==> config.mk <==
export PLATFORM = ihp-sg13g2
export DESIGN_NAME = sdram_arbiter
export DESIGN_NICKNAME = d
export VERILOG_FILES = /design/src/rtl/sdram_arbiter_pkg.sv /design/src/rtl/sdram_arbiter.sv
export SDC_FILE = /design/constraint.sdc
export NUM_CORES = 1
export LEC_CHECK = 0
export ABC_AREA = 1
export ABC_CLOCK_PERIOD_IN_PS = 1100
export BUFFER_PORTS_ARGS = -buffer_cell sg13g2_buf_2
export CORE_MARGIN = 22
export CORE_UTILIZATION = 34
export DETAILED_ROUTE_END_ITERATION = 12
export GPL_TIMING_DRIVEN = 0
export PLACE_DENSITY = 0.82
export SLEW_MARGIN = 20
export SYNTH_ARGS = -nofsm -noshare
export SYNTH_HDL_FRONTEND = slang
export SYNTH_SLANG_ARGS = --single-unit
==> constraint.sdc <==
create_clock -name sys_clk_i -period 1.1 [get_ports sys_clk_i]
set_input_delay 0.165 -clock sys_clk_i [delete_from_list [all_inputs] [get_ports sys_clk_i]]
set_output_delay 0.165 -clock sys_clk_i [all_outputs]
set_load 0.02 [all_outputs]
==> src/rtl/sdram_arbiter_pkg.sv <==
// Shared SDRAM command codes and arbiter state type.
// Commands are packed as {cs_n, ras_n, cas_n, we_n}.
package sdram_arbiter_pkg;

   localparam logic [3:0] CMD_LOAD_MODE_REGISTER = 4'b0000;
   localparam logic [3:0] CMD_REFRESH            = 4'b0001;
   localparam logic [3:0] CMD_PRECHARGE          = 4'b0010;
   localparam logic [3:0] CMD_ACTIVE             = 4'b0011;
   localparam logic [3:0] CMD_WRITE              = 4'b0100;
   localparam logic [3:0] CMD_READ               = 4'b0101;
   localparam logic [3:0] CMD_BURST_STOP         = 4'b0110;
   localparam logic [3:0] CMD_NO_OPERATION       = 4'b0111;

   typedef enum logic [2:0] {
      StIdle,
      StArbit,
      StAref,
      StWrite,
      StRead
   } arb_state_e;

endpackage

==> src/rtl/sdram_arbiter.sv <==
// Shares the SDRAM command/address/data bus between the init, refresh, write and read engines.
// Init owns the bus until init_end_i; afterwards fixed priority refresh > write > read.
module sdram_arbiter
   import sdram_arbiter_pkg::*;
#(
   parameter int unsigned DATA_W = 16,
   parameter int unsigned ADDR_W = 13
) (
   input  logic              sys_clk_i,
   input  logic              rst_n_i,

   input  logic [3:0]        init_cmd_i,
   input  logic [1:0]        init_ba_i,
   input  logic [ADDR_W-1:0] init_addr_i,
   input  logic              init_end_i,

   input  logic              aref_req_i,
   input  logic              aref_end_i,
   input  logic [3:0]        aref_cmd_i,
   input  logic [1:0]        aref_ba_i,
   input  logic [ADDR_W-1:0] aref_addr_i,

   input  logic              wr_req_i,
   input  logic              wr_end_i,
   input  logic [3:0]        wr_cmd_i,
   input  logic [1:0]        wr_ba_i,
   input  logic [ADDR_W-1:0] wr_addr_i,
   input  logic              wr_sdram_en_i,
   input  logic [DATA_W-1:0] wr_data_i,

   input  logic              rd_req_i,
   input  logic              rd_end_i,
   input  logic [3:0]        rd_cmd_i,
   input  logic [1:0]        rd_ba_i,
   input  logic [ADDR_W-1:0] rd_addr_i,

   output logic              aref_en_o,
   output logic              wr_en_o,
   output logic              rd_en_o,

   output logic              sdram_cke_o,
   output logic              sdram_cs_n_o,
   output logic              sdram_ras_n_o,
   output logic              sdram_cas_n_o,
   output logic              sdram_we_n_o,
   output logic [1:0]        sdram_ba_o,
   output logic [ADDR_W-1:0] sdram_addr_o,
   output logic [DATA_W-1:0] sdram_dq_o,
   output logic              sdram_dq_oe_o
);

   arb_state_e        r_state;
   logic              r_aref_en;
   logic              r_wr_en;
   logic              r_rd_en;
   logic [3:0]        w_cmd;
   logic [1:0]        w_ba;
   logic [ADDR_W-1:0] w_addr;

   // Grants are set on the same edge as the state, so each is high exactly in its state.
   always_ff @(posedge sys_clk_i or negedge rst_n_i) begin
      if (!rst_n_i) begin
         r_state   <= StIdle;
         r_aref_en <= 1'b0;
         r_wr_en   <= 1'b0;
         r_rd_en   <= 1'b0;
      end else begin
         case (r_state)
            StIdle: begin
               if (init_end_i) r_state <= StArbit;
            end
            StArbit: begin
               if (aref_req_i) begin
                  r_state   <= StAref;
                  r_aref_en <= 1'b1;
               end else if (wr_req_i) begin
                  r_state <= StWrite;
                  r_wr_en <= 1'b1;
               end else if (rd_req_i) begin
                  r_state <= StRead;
                  r_rd_en <= 1'b1;
               end
            end
            StAref: begin
               if (aref_end_i) begin
                  r_state   <= StArbit;
                  r_aref_en <= 1'b0;
               end
            end
            StWrite: begin
               if (wr_end_i) begin
                  r_state <= StArbit;
                  r_wr_en <= 1'b0;
               end
            end
            StRead: begin
               if (rd_end_i) begin
                  r_state <= StArbit;
                  r_rd_en <= 1'b0;
               end
            end
            default: begin
               r_state   <= StIdle;
               r_aref_en <= 1'b0;
               r_wr_en   <= 1'b0;
               r_rd_en   <= 1'b0;
            end
         endcase
      end
   end

   always_comb begin
      w_cmd  = CMD_NO_OPERATION;
      w_ba   = 2'b11;
      w_addr = '1;
      case (r_state)
         StIdle: begin
            w_cmd  = init_cmd_i;
            w_ba   = init_ba_i;
            w_addr = init_addr_i;
         end
         StAref: begin
            w_cmd  = aref_cmd_i;
            w_ba   = aref_ba_i;
            w_addr = aref_addr_i;
         end
         StWrite: begin
            w_cmd  = wr_cmd_i;
            w_ba   = wr_ba_i;
            w_addr = wr_addr_i;
         end
         StRead: begin
            w_cmd  = rd_cmd_i;
            w_ba   = rd_ba_i;
            w_addr = rd_addr_i;
         end
         default: begin
            w_cmd  = CMD_NO_OPERATION;
            w_ba   = 2'b11;
            w_addr = '1;
         end
      endcase
   end

   assign aref_en_o     = r_aref_en;
   assign wr_en_o       = r_wr_en;
   assign rd_en_o       = r_rd_en;
   assign sdram_cke_o   = 1'b1;
   assign sdram_cs_n_o  = w_cmd[3];
   assign sdram_ras_n_o = w_cmd[2];
   assign sdram_cas_n_o = w_cmd[1];
   assign sdram_we_n_o  = w_cmd[0];
   assign sdram_ba_o    = w_ba;
   assign sdram_addr_o  = w_addr;
   assign sdram_dq_o    = wr_data_i;
   // Decoded from the async-reset state, so it drops as soon as reset asserts.
   assign sdram_dq_oe_o = (r_state == StWrite) && wr_sdram_en_i;

endmodule

# == Yosys cells after proc, flatten, opt, wreduce, memory -nomap -nowiden ==
# Index checks and enable logic that the tools add are counted.
# classes
eq_ne,14
n_mux,23
bitwise_logic,3
reduce_logical,9
# op_table
cell,count
$pmux W13 S4,1
$mux W3,7
$ne A2 B2 Y1 const B,9
$pmux W4 S4,1
$pmux W3 S5,1
$reduce_and A5 Y1,2
$mux W1,9
$pmux W1 S3,3
$reduce_or A3 Y1,3
$pmux W2 S4,1
$eq A3 B2 Y1 const B,2
$ne A4 B4 Y1 const B,1
$reduce_and A4 Y1,1
$eq A3 B1 Y1 const B,1
$eq A3 B3 Y1 const B,1
$logic_not A3 Y1,1
$not A1 Y1,3
$reduce_and A3 Y1,1
$logic_and A1 B1 Y1,1
# word_totals
regBits,6
in_bits,102
out_inout_bits,40
wordCells,53

# == Depth between registers and ports, before layout ==
# Gate-level depths: netlist of run 1.
# depth
ltp_word,4
depth_mapped,9
ltp_nobuf,9

# == Worst setup path before layout of run 1 ==
# OpenSTA, ideal clock, no wires.
# synth_timing
path_type,register -> output
start,register r_state[0]
end,output port sdram_addr_o[11]
arrival_ns,0.804
required_time_ns,0.935
slack_ns,0.131
path_stages_with_launch,7
path_buffers,1
path_cell_list,dfrbpq_1 -> nor2_2 -> inv_2 -> nor2_2 -> buf_8 -> a22oi_1 -> nand3_1
# synth_via
elab_chain_cells,2
elab_cells_between_ends,5
cone_classes,eq/ne (3); mux (1); reduce/logical (1)
# synth_lines
element,line,source
"start, declared",sdram_arbiter.sv:52,arb_state_e r_state;
"start signal, assigned",sdram_arbiter.sv:63,r_state <= StIdle;
"start signal, assigned",sdram_arbiter.sv:70,if (init_end_i) r_state <= StArbit;
"start signal, assigned",sdram_arbiter.sv:74,r_state <= StAref;
$eq A3 B3 Y1 (tied with other cells),sdram_arbiter.sv:116,case (r_state)
$pmux W13 S4 *,sdram_arbiter.sv:116,
"end, declared",sdram_arbiter.sv:47,"output logic [ADDR_W-1:0] sdram_addr_o,"
# Mark *: on every way between the ends. The rest lies on a longest branch, timed or not.

# == Worst setup path in the final report of run 1 ==
# layout_timing
start,register r_state[1]
end,output port sdram_addr_o[0]
# The elaborated chain is that of the path after synthesis.

==> impl_metrics.prom, run 1 <==
# TYPE chip_impl_metric gauge
chip_impl_info{name="outcome",value="finished, violations left"} 1
chip_impl_info{name="violations",value="setup timing"} 1
chip_impl_metric{name="antennaDiodeCount",unit=""} 0
chip_impl_info{name="yosys.cell_count.top_type",value="sg13g2_nand2_1"} 1
chip_impl_metric{name="route.detailed.wl_per_inst",unit="um"} 29.0
chip_impl_metric{name="fanout_violations",unit=""} 0
chip_impl_metric{name="flop_and_latch_count_out_of_synthesis",unit=""} 6
chip_impl_metric{name="globalRouteTotalUtil",unit="%"} 9.09
chip_impl_info{name="synth_top_cells_by_area",value="sg13g2_dfrbpq_1 (18%), sg13g2_a22oi_1 (18%), sg13g2_nand2_1 (13%), sg13g2_a221oi_1 (11%), sg13g2_buf_1 (8.5%)"} 1
chip_impl_metric{name="row_count",unit=""} 18
chip_impl_metric{name="synth.yosys.seq_area_share",unit="%"} 18.1
chip_impl_info{name="dominantRegCellSynth",value="sg13g2_dfrbpq_1"} 1
chip_impl_metric{name="hpwl",unit="um"} 6960
chip_impl_metric{name="timing.critical_path.required",unit="ps"} 940
chip_impl_info{name="grt_setup_unrepaired",value="true"} 1
chip_impl_metric{name="grt_start_max_net_pins",unit=""} 9
chip_impl_info{name="cts_tree",value="built"} 1
chip_impl_info{name="path_delay_family",value="buffers and inverters"} 1
chip_impl_metric{name="routed_wirelength",unit="um"} 9080
chip_impl_info{name="crit_chain",value="nor2_2 -> inv_2 -> nor2_2 -> buf_1 -> buf_1 -> a22oi_1 -> nand3_1 -> buf_2"} 1
chip_impl_info{name="timing.rr.end",value="aref_en_o$_DFFE_PN0P_"} 1
chip_impl_info{name="clk_root_buffer_cell",value="sg13g2_buf_2"} 1
chip_impl_metric{name="clock_sink_count",unit=""} 6
chip_impl_metric{name="nWellTaps",unit=""} 0
chip_impl_metric{name="hold_violations_final",unit=""} 0
chip_impl_metric{name="synthesis.area",unit="um^2"} 1620
chip_impl_metric{name="detail_route.vias_per_cell",unit=""} 5.36
chip_impl_info{name="grt_most_used_layer",value="Metal2"} 1
chip_impl_metric{name="dieHeight",unit="um"} 113
chip_impl_metric{name="ys_types",unit=""} 22
chip_impl_metric{name="fp.coreArea",unit="um^2"} 4670
chip_impl_metric{name="vias",unit=""} 1677
chip_impl_info{name="crit_slowest_cell",value="sg13g2_dfrbpq_2"} 1
chip_impl_metric{name="final_layout_size_suffix_gt1_share",unit="%"} 55.0
chip_impl_info{name="synthTopCellsByCount",value="sg13g2_nand2_1 (29), sg13g2_a22oi_1 (27), sg13g2_buf_1 (19)"} 1
chip_impl_metric{name="drt-pass1-iter-count",unit=""} 4
chip_impl_metric{name="post-route-period-util",unit="%"} 115
chip_impl_metric{name="initial_core_util",unit="%"} 34.8
chip_impl_info{name="endpoint_kind",value="output port"} 1
chip_impl_metric{name="drt_iter0_markers",unit=""} 116
chip_impl_metric{name="timing.critical_path.arrival",unit="ps"} 1100
chip_impl_metric{name="worst_slew_pin_slew",unit="ps"} 175
chip_impl_metric{name="cts-hold-fix-buffers",unit=""} 0
chip_impl_metric{name="timing.slew.headroom",unit="%"} 93.0
chip_impl_metric{name="worst_skew_pair.late_latency",unit="ps"} 160
chip_impl_metric{name="detailroute.wirelength.metal4",unit="um"} 333
chip_impl_metric{name="n_fill_cell",unit=""} 223
chip_impl_info{name="reg2reg_from",value="r_state[1]$_DFFE_PN0P_"} 1
chip_impl_metric{name="groute.layer.metal3.usage",unit="%"} 14.2
chip_impl_metric{name="die_width",unit="um"} 113
chip_impl_metric{name="report.final.slew_viol_count",unit=""} 0
chip_impl_metric{name="cts_htree_levels",unit=""} 1
chip_impl_metric{name="route.metal3.wl",unit="um"} 4080
chip_impl_metric{name="critical_path_cell_count",unit=""} 8
chip_impl_metric{name="flow.area_growth_from_synthesis",unit="%"} 113
chip_impl_metric{name="net_count_of_the_mapped_netlist",unit=""} 247
chip_impl_metric{name="final.setup.worst_slack",unit="ps"} -162
chip_impl_metric{name="via_count_of_the_first_global_routing_pass",unit=""} 1615
chip_impl_metric{name="synthesis.instances",unit=""} 145
chip_impl_metric{name="design.die.area",unit="um^2"} 12800
chip_impl_metric{name="grt_first_pass_wirelength",unit="um"} 12100
chip_impl_metric{name="drcViolationCount",unit=""} 0
chip_impl_metric{name="clk_pin_slew_worst_paths",unit="ps"} 60
chip_impl_info{name="worstSetupEndpoint",value="sdram_addr_o[0]"} 1
chip_impl_metric{name="tritoncts.num_buffers",unit=""} 3
chip_impl_metric{name="setup_violations",unit=""} 22
chip_impl_metric{name="gr-usage-metal2",unit="%"} 23.2
chip_impl_metric{name="critical_path.max_fanout",unit=""} 4
chip_impl_metric{name="dpl_worst_slack",unit="ps"} -442
chip_impl_metric{name="fin_tns_setup",unit="ps"} -2710
chip_impl_info{name="crit_start",value="r_state[1]$_DFFE_PN0P_"} 1
chip_impl_metric{name="yosys.area.top_type_share",unit="%"} 18.1
chip_impl_metric{name="syn-mean-instance-area",unit="um^2"} 11.2
chip_impl_metric{name="power_per_cell_area",unit="nW/um^2"} 1100
chip_impl_metric{name="max_cap_violations",unit=""} 0
chip_impl_metric{name="globalRouteOverflowTotal",unit=""} 0
chip_impl_metric{name="use_metal4",unit="%"} 0.116
chip_impl_metric{name="ant_nets",unit=""} 0
chip_impl_metric{name="critPathMaxStageDelay",unit="ps"} 220
chip_impl_metric{name="clock-skew-final",unit="ps"} 9.79
chip_impl_metric{name="clockBufferDepth",unit=""} 2
chip_impl_metric{name="finalNetCount",unit=""} 417
chip_impl_metric{name="worst-r2r-cell-count",unit=""} 12
chip_impl_metric{name="irDropWorstVdd",unit="uV"} 9510
chip_impl_metric{name="grt_antenna_before_repair",unit=""} 0
chip_impl_info{name="synth_top_cell_by_area",value="sg13g2_dfrbpq_1"} 1
chip_impl_metric{name="drt-metal2-wl",unit="um"} 4670
chip_impl_metric{name="fin_crit",unit="ps"} 1260
chip_impl_metric{name="gp_congestion",unit=""} 0.619
chip_impl_info{name="critPathKind",value="flip-flop to output port"} 1
chip_impl_metric{name="ff2ff_setup_slack",unit="ps"} -90
chip_impl_info{name="min_path_type",value="input pin to asynchronous set/reset pin"} 1
chip_impl_metric{name="design.portCount",unit=""} 142
chip_impl_metric{name="fmaxAchievable",unit="MHz"} 792
chip_impl_metric{name="cp.buffers_inverters",unit=""} 4
chip_impl_metric{name="yosysWarnings",unit=""} 1
chip_impl_info{name="timing.critical_path.from_type",value="flip-flop"} 1
chip_impl_metric{name="power.leakage",unit="nW"} 115
chip_impl_metric{name="portBuffers",unit=""} 124
## report_power, final
group / internal (mW) / switching (mW)
Clock: 0.0540 / 0.0629
Sequential: 0.435 / 0.0539
Combinational: 1.59 / 1.60
Total: 2.08 / 1.72
## cells in the final DEF (no fill, tap or decap), types with 6 or more instances in the layout
cell type and n:
sg13g2_a221oi_1 12, sg13g2_a22oi_1 27, sg13g2_buf_1 40, sg13g2_buf_16 6, sg13g2_buf_2 133, sg13g2_buf_8 10
sg13g2_inv_1 9, sg13g2_nand2_1 24, sg13g2_nand3_1 13, sg13g2_nor2_2 6
## cell type report
type                       count  area [um^2]  area share (%)
timing repair buffer         166         1770            51.1
multi-input combinational    101         1020            29.4
sequential                     6          299            8.66
buffer                        23          254            7.35
inverter                      13         85.3            2.47
clock buffer                   3         27.2           0.787
tie                            1         7.26           0.210
## worst min-delay path by stage
stage / startpoint / endpoint / slack, ps / depth (start not counted)
6_report: rst_n_i / r_state[1]$_DFFE_PN0P_ / 250 / 1
5_1_grt: rst_n_i / r_state[0]$_DFFE_PN0P_ / 250 / 1
4_1_cts: aref_req_i / wr_en_o$_DFFE_PN0P_ / 240 / 4
3_5_place_dp: rd_en_o$_DFFE_PN0P_ / rd_en_o$_DFFE_PN0P_ / 280 / 2
3_3_place_gp: aref_en_o$_DFFE_PN0P_ / aref_en_o$_DFFE_PN0P_ / 280 / 2
2_1_floorplan: rst_n_i / aref_en_o$_DFFE_PN0P_ / 260 / 0
## worst register-to-register path, stage delays in order, from the launching register on
cell and delay [ps]:
sg13g2_dfrbpq_2 230, sg13g2_inv_4 50, sg13g2_nor3_2 130, sg13g2_buf_2 130, sg13g2_buf_8 70, sg13g2_buf_1 60
sg13g2_buf_1 60, sg13g2_buf_1 60, sg13g2_buf_1 70, sg13g2_nor2_1 30, sg13g2_nand3_1 60, sg13g2_nand2_1 80
sg13g2_o21ai_1 40
## per-stage QoR
step           util (%)  hold slack [ps]  std cells  total power [mW]  instance area, um^2
2_1_floorplan         -              262        145              1.82                 1620
3_3_place_gp       58.9              282        269              2.62                 2750
3_5_place_dp       60.4              283        279              2.70                 2820
4_1_cts            71.5              240        307              3.54                 3340
5_1_grt            74.0              251        313              4.01                 3460
6_report           74.0              245        313              3.80                 3460
## sequential cells by signal, summed over array words and instances (netlist names)
register   count
r_state        3
wr_en_o        1
aref_en_o      1
rd_en_o        1
## routing by layer
layer | part of all wire (%) | vias to the layer above
Metal5 | 0 | -
Metal4 | 3.7 | 0
Metal3 | 45 | 59
Metal2 | 51 | 768
Metal1 | - | 850
## timing repair
action                                  CTS  global route
cloned                                    0             0
gates resized for setup                  48            14
hold endpoints to repair                  0             0
setup buffers                            28             7
pin swaps                                16            15
endpoints found under the setup margin   20            23
## logic make-up (layout without fill, tap and decap cells)
family | after synthesis | in the layout | share of synthesized area, %
AND/OR/NAND/NOR | 60 | 60 | 31.1
AO/OA/AOI/OAI | 41 | 41 | 29.9
buffers and inverters | 37 | 205 | 20.5
flip-flops | 6 | 6 | 18.1
other | 1 | 1 | 0.447
(Power assumes the default switching activity.)
==> run 2: changes to the inputs <==
--- a/config.mk
+++ b/config.mk
@@ -6,14 +6,16 @@
 export NUM_CORES = 1
 export LEC_CHECK = 0
 export ABC_AREA = 1
-export ABC_CLOCK_PERIOD_IN_PS = 1100
+export ABC_CLOCK_PERIOD_IN_PS = 1250
 export BUFFER_PORTS_ARGS = -buffer_cell sg13g2_buf_2
 export CORE_MARGIN = 22
 export CORE_UTILIZATION = 34
 export DETAILED_ROUTE_END_ITERATION = 12
 export GPL_TIMING_DRIVEN = 0
+export MAX_ROUTING_LAYER = Metal4
 export PLACE_DENSITY = 0.82
 export SLEW_MARGIN = 20
 export SYNTH_ARGS = -nofsm -noshare
 export SYNTH_HDL_FRONTEND = slang
 export SYNTH_SLANG_ARGS = --single-unit
+export TNS_END_PERCENT = 5
==> constraint.sdc (replaced) <==
create_clock -name sys_clk_i -period 1.25 [get_ports sys_clk_i]
set_input_delay 0.1875 -clock sys_clk_i [delete_from_list [all_inputs] [get_ports sys_clk_i]]
set_output_delay 0.1875 -clock sys_clk_i [all_outputs]
set_load 0.02 [all_outputs]
==> run 2 against run 1 <==
Against the previous run:
- the flow still finishes with violations (setup timing)
- hold slack better by 23 ps
- sequential share of layout area up 0.69 points
- clock power down 13%
- critical endpoint is now sdram_addr_o[1]
- wire length down 5.8%
- setup slack better by 140 ps
- non-clock buffer count down 14
- highest routed layer unchanged
- clock skew up 5.3 ps
==> impl_metrics.prom, run 2 (synthesis results as in run 1) <==
# TYPE chip_impl_metric gauge
chip_impl_info{name="violations",value="setup timing"} 1
chip_impl_metric{name="worst_skew_pair.late_latency",unit="ps"} 160
chip_impl_info{name="path_delay_family",value="buffers and inverters"} 1
chip_impl_metric{name="antennaDiodeCount",unit=""} 0
chip_impl_metric{name="nWellTaps",unit=""} 0
chip_impl_metric{name="globalRouteOverflowTotal",unit=""} 0
chip_impl_metric{name="initial_core_util",unit="%"} 34.8
chip_impl_metric{name="critical_path.max_fanout",unit=""} 8
chip_impl_metric{name="cts_htree_levels",unit=""} 1
chip_impl_metric{name="max_cap_violations",unit=""} 0
chip_impl_metric{name="clock_sink_count",unit=""} 6
chip_impl_info{name="cts_tree",value="built"} 1
chip_impl_metric{name="fp.coreArea",unit="um^2"} 4670
chip_impl_metric{name="grt_first_pass_wirelength",unit="um"} 11500
chip_impl_metric{name="final_layout_size_suffix_gt1_share",unit="%"} 54.8
chip_impl_metric{name="drcViolationCount",unit=""} 0
chip_impl_metric{name="cp.buffers_inverters",unit=""} 6
chip_impl_info{name="crit_chain",value="buf_8 -> inv_8 -> nor3_2 -> buf_2 -> buf_8 -> buf_16 -> a22oi_1 -> nand2_1 -> buf_2"} 1
chip_impl_info{name="critPathKind",value="flip-flop to output port"} 1
chip_impl_metric{name="ant_nets",unit=""} 0
chip_impl_metric{name="dieHeight",unit="um"} 113
chip_impl_metric{name="fanout_violations",unit=""} 0
chip_impl_metric{name="post-route-period-util",unit="%"} 102
chip_impl_metric{name="total_power",unit="mW"} 3.01
chip_impl_info{name="mostFrequentLayoutCells",value="sg13g2_buf_2 (135), sg13g2_nand2_1 (29), sg13g2_buf_1 (28), sg13g2_a22oi_1 (27), sg13g2_nand3_1 (13)"} 1
chip_impl_metric{name="flow.area_growth_from_synthesis",unit="%"} 97.2
chip_impl_metric{name="routed_wirelength",unit="um"} 8550
chip_impl_info{name="timing.critical_path.from_type",value="flip-flop"} 1
chip_impl_metric{name="power.leakage",unit="nW"} 122
chip_impl_metric{name="critPathMaxStageDelay",unit="ps"} 210
chip_impl_metric{name="setup_violations",unit=""} 8
chip_impl_metric{name="finalNetCount",unit=""} 403
chip_impl_metric{name="grt_start_max_net_pins",unit=""} 9
chip_impl_metric{name="fin_hold_ws",unit="ps"} 268
chip_impl_info{name="clk_root_buffer_cell",value="sg13g2_buf_2"} 1
chip_impl_metric{name="route.detailed.wl_per_inst",unit="um"} 28.6
chip_impl_metric{name="detail_route.vias_per_cell",unit=""} 5.11
chip_impl_metric{name="drt_iter0_markers",unit=""} 83
chip_impl_metric{name="vias",unit=""} 1528
chip_impl_metric{name="drt-pass1-iter-count",unit=""} 4
chip_impl_metric{name="n_fill_cell",unit=""} 250
chip_impl_metric{name="clockBufferDepth",unit=""} 2
chip_impl_metric{name="fmaxAchievable",unit="MHz"} 785
chip_impl_metric{name="flip_flop_count_of_the_largest_register_after_layout",unit=""} 3
chip_impl_metric{name="gp_congestion",unit=""} 0.781
chip_impl_metric{name="report.final.slew_viol_count",unit=""} 0
chip_impl_metric{name="portBuffers",unit=""} 124
chip_impl_metric{name="utilization_of_the_core_after_routing",unit="%"} 68.6
chip_impl_metric{name="row_count",unit=""} 18
chip_impl_metric{name="worst_slew_pin_slew",unit="ps"} 140
chip_impl_info{name="final_common_cell",value="sg13g2_buf_2"} 1
chip_impl_info{name="grt_setup_unrepaired",value="true"} 1
chip_impl_metric{name="via_count_of_the_first_global_routing_pass",unit=""} 1577
chip_impl_metric{name="final.setup.worst_slack",unit="ps"} -23.1
chip_impl_metric{name="timing.slew.headroom",unit="%"} 94.4
chip_impl_metric{name="power_per_cell_area",unit="nW/um^2"} 940
chip_impl_metric{name="clk_pin_slew_worst_paths",unit="ps"} 60
chip_impl_metric{name="irDropWorstVdd",unit="uV"} 7340
chip_impl_metric{name="die_width",unit="um"} 113
chip_impl_metric{name="timing.critical_path.required",unit="ps"} 1060
chip_impl_metric{name="clock-skew-final",unit="ps"} 15.1
chip_impl_metric{name="globalRouteTotalUtil",unit="%"} 12.1
chip_impl_info{name="min_path_type",value="input pin to asynchronous set/reset pin"} 1
chip_impl_info{name="crit_slowest_cell",value="sg13g2_dfrbpq_2"} 1
chip_impl_metric{name="design.die.area",unit="um^2"} 12800
chip_impl_metric{name="tritoncts.num_buffers",unit=""} 3
chip_impl_info{name="max_flop_register",value="r_state"} 1
chip_impl_info{name="endpoint_kind",value="output port"} 1
chip_impl_metric{name="timing.critical_path.arrival",unit="ps"} 1090
chip_impl_metric{name="cts-hold-fix-buffers",unit=""} 0
chip_impl_metric{name="hold_violations_final",unit=""} 0
chip_impl_metric{name="grt_antenna_before_repair",unit=""} 0
chip_impl_info{name="outcome",value="finished, violations left"} 1
chip_impl_metric{name="hpwl",unit="um"} 6960
chip_impl_metric{name="design.portCount",unit=""} 142
chip_impl_metric{name="fin_crit",unit="ps"} 1270
-- run 2: cell count changes in the layout (fill, tap and decap cells not counted), moves of 2 or more --
cell / delta
sg13g2_buf_1: -12
sg13g2_inv_4: -2
sg13g2_buf_16: -3
sg13g2_buf_8: -2
sg13g2_nand2_1: +5
sg13g2_buf_2: +2
sg13g2_nand2_2: -5
-- run 2: layout make-up --
class	instances	area (um^2)	share of cell area, %
sequential	6	299	9.35
timing repair buffer	152	1570	49.1
inverter	13	87.1	2.72
buffer	23	210	6.57
tie	1	7.26	0.227
multi-input combinational	101	998	31.2
clock buffer	3	27.2	0.850
-- run 2: repair_timing --
| item | CTS | global route |
|---|---|---|
| pin swaps | 7 | 12 |
| setup endpoints to repair | 20 | 19 |
| gates cloned | 0 | 0 |
| gates resized for setup | 31 | 13 |
| setup buffers | 14 | 6 |
-- run 2: metrics by stage --
| step | cell area, um^2 | TNS, ps | cells | setup WS, ps |
|---|---|---|---|---|
| after floorplan | 1620 | 0 | 145 | 258 |
| after global placement | 2750 | 0 | 269 | 54.4 |
| after detailed placement | 2820 | -4380 | 279 | -315 |
| after CTS | 3100 | -22.5 | 296 | -9.46 |
| after global routing | 3200 | -1040 | 299 | -86.2 |
| final | 3200 | -127 | 299 | -23.1 |
-- run 2: path summary, 6_finish.rpt --
kind	cells after the start	endpoint	slack (ps)	from
setup reg to reg	10	r_state[0]$_DFFE_PN0P_	100	r_state[0]$_DFFE_PN0P_
hold reg to reg	2	aref_en_o$_DFFE_PN0P_	290	aref_en_o$_DFFE_PN0P_
max in group asynchronous	1	wr_en_o$_DFFE_PN0P_	940	rst_n_i
hold / removal	1	r_state[1]$_DFFE_PN0P_	270	rst_n_i
setup / recovery	9	sdram_addr_o[1]	-20	r_state[1]$_DFFE_PN0P_
min in group sys_clk_i	4	wr_en_o$_DFFE_PN0P_	270	aref_req_i
-- run 2: metal layers --
layer | routed length (um) | vias to the layer above | share of wire, % | track usage [%]
Metal2 | 4280 | 672 | 50 | 21.2
Metal4 | 260 | 0 | 3.0 | 0
Metal1 | - | 820 | - | -
Metal5 | 0 | - | 0 | -
Metal3 | 4010 | 36 | 47 | 14.3
-- run 2: report_power, final --
part / total (mW) / internal, mW / switching [mW]
clock: 0.102 / 0.0474 / 0.0544
combinational: 2.48 / 1.18 / 1.31
sequential: 0.425 / 0.383 / 0.0416
total: 3.01 / 1.61 / 1.40
==> run 3: changes to the inputs <==
--- a/config.mk
+++ b/config.mk
@@ -9,11 +9,10 @@
 export ABC_CLOCK_PERIOD_IN_PS = 1250
 export BUFFER_PORTS_ARGS = -buffer_cell sg13g2_buf_2
 export CORE_MARGIN = 22
-export CORE_UTILIZATION = 34
+export CORE_UTILIZATION = 28
 export DETAILED_ROUTE_END_ITERATION = 12
 export GPL_TIMING_DRIVEN = 0
-export MAX_ROUTING_LAYER = Metal4
-export PLACE_DENSITY = 0.82
+export PLACE_DENSITY = 0.7
 export SLEW_MARGIN = 20
 export SYNTH_ARGS = -nofsm -noshare
 export SYNTH_HDL_FRONTEND = slang
==> run 3 against run 2 <==
Against the previous run:
- the flow still finishes with violations (setup timing)
- fmax is 0.40% lower
- count of clock-buffer cells in the layout unchanged
- via count shrank 0.85%
- critical endpoint is now sdram_addr_o[6]
==> impl_metrics.prom, run 3 (synthesis results as in run 1) <==
# TYPE chip_impl_metric gauge
chip_impl_info{name="outcome",value="finished, violations left"} 1
chip_impl_info{name="violations",value="setup timing"} 1
chip_impl_metric{name="detailroute.wirelength.metal4",unit="um"} 98
chip_impl_metric{name="ant_nets",unit=""} 0
chip_impl_info{name="mostFrequentLayoutCells",value="sg13g2_buf_2 (129), sg13g2_buf_1 (35), sg13g2_a22oi_1 (27), sg13g2_nand2_1 (27), sg13g2_nand3_1 (13)"} 1
chip_impl_metric{name="finish.instance_area",unit="um^2"} 3200
chip_impl_info{name="final_common_cell",value="sg13g2_buf_2"} 1
chip_impl_metric{name="hpwl",unit="um"} 7100
chip_impl_metric{name="row_count",unit=""} 19
chip_impl_metric{name="irDropWorstVdd",unit="uV"} 12400
chip_impl_metric{name="fmaxAchievable",unit="MHz"} 782
chip_impl_metric{name="grt_antenna_before_repair",unit=""} 0
chip_impl_metric{name="final_cell_count_no_fill",unit=""} 302
chip_impl_metric{name="fin_crit",unit="ps"} 1280
chip_impl_info{name="critical_path.most_common_cell",value="sg13g2_buf_2"} 1
chip_impl_metric{name="placement.cell_area",unit="um^2"} 2820
chip_impl_metric{name="final_layout_size_suffix_gt1_share",unit="%"} 54.0
chip_impl_metric{name="dpl_worst_slack",unit="ps"} -304
chip_impl_metric{name="max_cap_violations",unit=""} 0
chip_impl_metric{name="grt_start_max_net_pins",unit=""} 9
chip_impl_info{name="cts_tree",value="built"} 1
chip_impl_metric{name="report.final.slew_viol_count",unit=""} 0
chip_impl_metric{name="drt-metal2-wl",unit="um"} 4340
chip_impl_metric{name="fanout_violations",unit=""} 0
chip_impl_metric{name="critPathMaxStageDelay",unit="ps"} 210
chip_impl_metric{name="vias",unit=""} 1515
chip_impl_info{name="grt_setup_unrepaired",value="true"} 1
chip_impl_metric{name="worst_skew_pair.late_latency",unit="ps"} 160
chip_impl_metric{name="drt-pass1-iter-count",unit=""} 4
chip_impl_info{name="critPathKind",value="flip-flop to output port"} 1
chip_impl_metric{name="die_width",unit="um"} 120
chip_impl_metric{name="tritoncts.num_buffers",unit=""} 3
chip_impl_metric{name="fp.coreArea",unit="um^2"} 5450
chip_impl_info{name="clk_root_buffer_cell",value="sg13g2_buf_4"} 1
chip_impl_metric{name="via_count_of_the_first_global_routing_pass",unit=""} 1541
chip_impl_metric{name="portBuffers",unit=""} 124
chip_impl_metric{name="initial_core_util",unit="%"} 29.8
chip_impl_metric{name="timing.critical_path.required",unit="ps"} 1060
chip_impl_info{name="crit_slowest_cell",value="sg13g2_dfrbpq_2"} 1
chip_impl_metric{name="grt_first_pass_wirelength",unit="um"} 11300
chip_impl_metric{name="design.portCount",unit=""} 142
chip_impl_metric{name="detail_route.vias_per_cell",unit=""} 5.02
chip_impl_info{name="max_flop_register",value="r_state"} 1
chip_impl_metric{name="dpl.cell_count",unit=""} 279
chip_impl_metric{name="dieHeight",unit="um"} 120
chip_impl_metric{name="clockBufferDepth",unit=""} 2
chip_impl_metric{name="critical_path.max_fanout",unit=""} 8
chip_impl_metric{name="post-route-period-util",unit="%"} 102
chip_impl_metric{name="flip_flop_count_of_the_largest_register_after_layout",unit=""} 3
chip_impl_metric{name="timing.slew.headroom",unit="%"} 94.0
chip_impl_metric{name="clock-skew-final",unit="ps"} 0.681
chip_impl_metric{name="worst_slew_pin_slew",unit="ps"} 151
chip_impl_metric{name="drcViolationCount",unit=""} 0
chip_impl_metric{name="flow.area_growth_from_synthesis",unit="%"} 97.1
chip_impl_info{name="timing.critical_path.from_type",value="flip-flop"} 1
chip_impl_metric{name="timing.critical_path.arrival",unit="ps"} 1090
chip_impl_info{name="crit_chain",value="nor2_2 -> buf_2 -> nor2_2 -> buf_2 -> buf_8 -> buf_1 -> a221oi_1 -> nand2_1 -> buf_2"} 1
chip_impl_metric{name="gp_congestion",unit=""} 0.634
chip_impl_metric{name="final.setup.worst_slack",unit="ps"} -28.3
chip_impl_metric{name="routed_wirelength",unit="um"} 8230
chip_impl_metric{name="antennaDiodeCount",unit=""} 0
chip_impl_metric{name="clock_sink_count",unit=""} 6
chip_impl_metric{name="globalRouteOverflowTotal",unit=""} 0
chip_impl_info{name="endpoint_kind",value="output port"} 1
chip_impl_metric{name="globalRouteTotalUtil",unit="%"} 7.48
chip_impl_metric{name="hold_violations_final",unit=""} 0
chip_impl_metric{name="setup_violations",unit=""} 2
chip_impl_metric{name="power_per_cell_area",unit="nW/um^2"} 934
chip_impl_metric{name="cts_htree_levels",unit=""} 1
chip_impl_metric{name="finalNetCount",unit=""} 406
chip_impl_metric{name="drt_iter0_markers",unit=""} 48
chip_impl_metric{name="route.metal3.wl",unit="um"} 3790
chip_impl_metric{name="route.detailed.wl_per_inst",unit="um"} 27.3
chip_impl_info{name="min_path_type",value="input pin to asynchronous set/reset pin"} 1
chip_impl_metric{name="fin_tns_setup",unit="ps"} -37.9
chip_impl_metric{name="nWellTaps",unit=""} 0
chip_impl_metric{name="design.die.area",unit="um^2"} 14400
chip_impl_metric{name="clk_pin_slew_worst_paths",unit="ps"} 30
chip_impl_metric{name="power.leakage",unit="nW"} 168
-- run 3: cell types whose count changed in the layout (fill, tap and decap cells not counted), sizes merged --
| cell | delta |
|---|---|
| buf | +3 |
-- run 3: worst paths after layout --
check,to,slack (ps),cells after the start,startpoint
max,sdram_addr_o[6],-30,9,r_state[1]$_DFFE_PN0P_
min,r_state[1]$_DFFE_PN0P_,250,1,rst_n_i
max reg2reg,r_state[0]$_DFFE_PN0P_,90,13,r_state[2]$_DFFE_PN0P_
min reg2reg,aref_en_o$_DFFE_PN0P_,290,2,aref_en_o$_DFFE_PN0P_
max in group asynchronous,aref_en_o$_DFFE_PN0P_,980,1,rst_n_i
min in group sys_clk_i,wr_en_o$_DFFE_PN0P_,280,4,aref_req_i
-- run 3: power by group --
group / internal, mW / switching (mW) / total, mW
clock network: 0.0872 / 0.0424 / 0.130
logic: 1.14 / 1.29 / 2.43
registers: 0.385 / 0.0432 / 0.428
-- run 3: repair_timing --
action	in CTS	in global routing
endpoints found under the hold margin	0	0
hold buffers	0	0
gates resized for setup	33	8
pin swaps	9	4
setup buffers	18	4
endpoints found under the setup margin	20	20
-- run 3: layout make-up --
type | instances | area, um^2
Inverter | 13 | 79.8
Sequential cell | 6 | 299
Multi-Input combinational cell | 101 | 1010
Fill cell | 312 | 2250
Clock buffer | 3 | 43.5
Buffer | 23 | 210
Timing Repair Buffer | 155 | 1550
Tie cell | 1 | 7.26
-- run 3: layer usage --
metal / GRT usage [%] / vias to the layer above / share of wire (%)
Metal5: 0 / - / 0
Metal4: 0 / 0 / 1.2
Metal3: 12.6 / 21 / 46
Metal2: 17.9 / 661 / 53
Metal1: - / 833 / -
-- run 3: metrics by stage --
step | total power, mW | util, % | hold WS [ps]
final | 2.99 | 58.8 | 252
after global routing | 3.19 | 58.8 | 255
after CTS | 2.90 | 57.8 | 251
after detailed placement | 2.39 | 51.8 | 284
after global placement | 2.32 | 50.5 | 280
after floorplan | 1.60 | - | 285
-- run 3: critical path, delay by kind of cell, from the launching register on --
kind	cells	cell delay, ps
compound gates	1	80
buf+inv	5	450
flops	1	210
simple gates	3	200
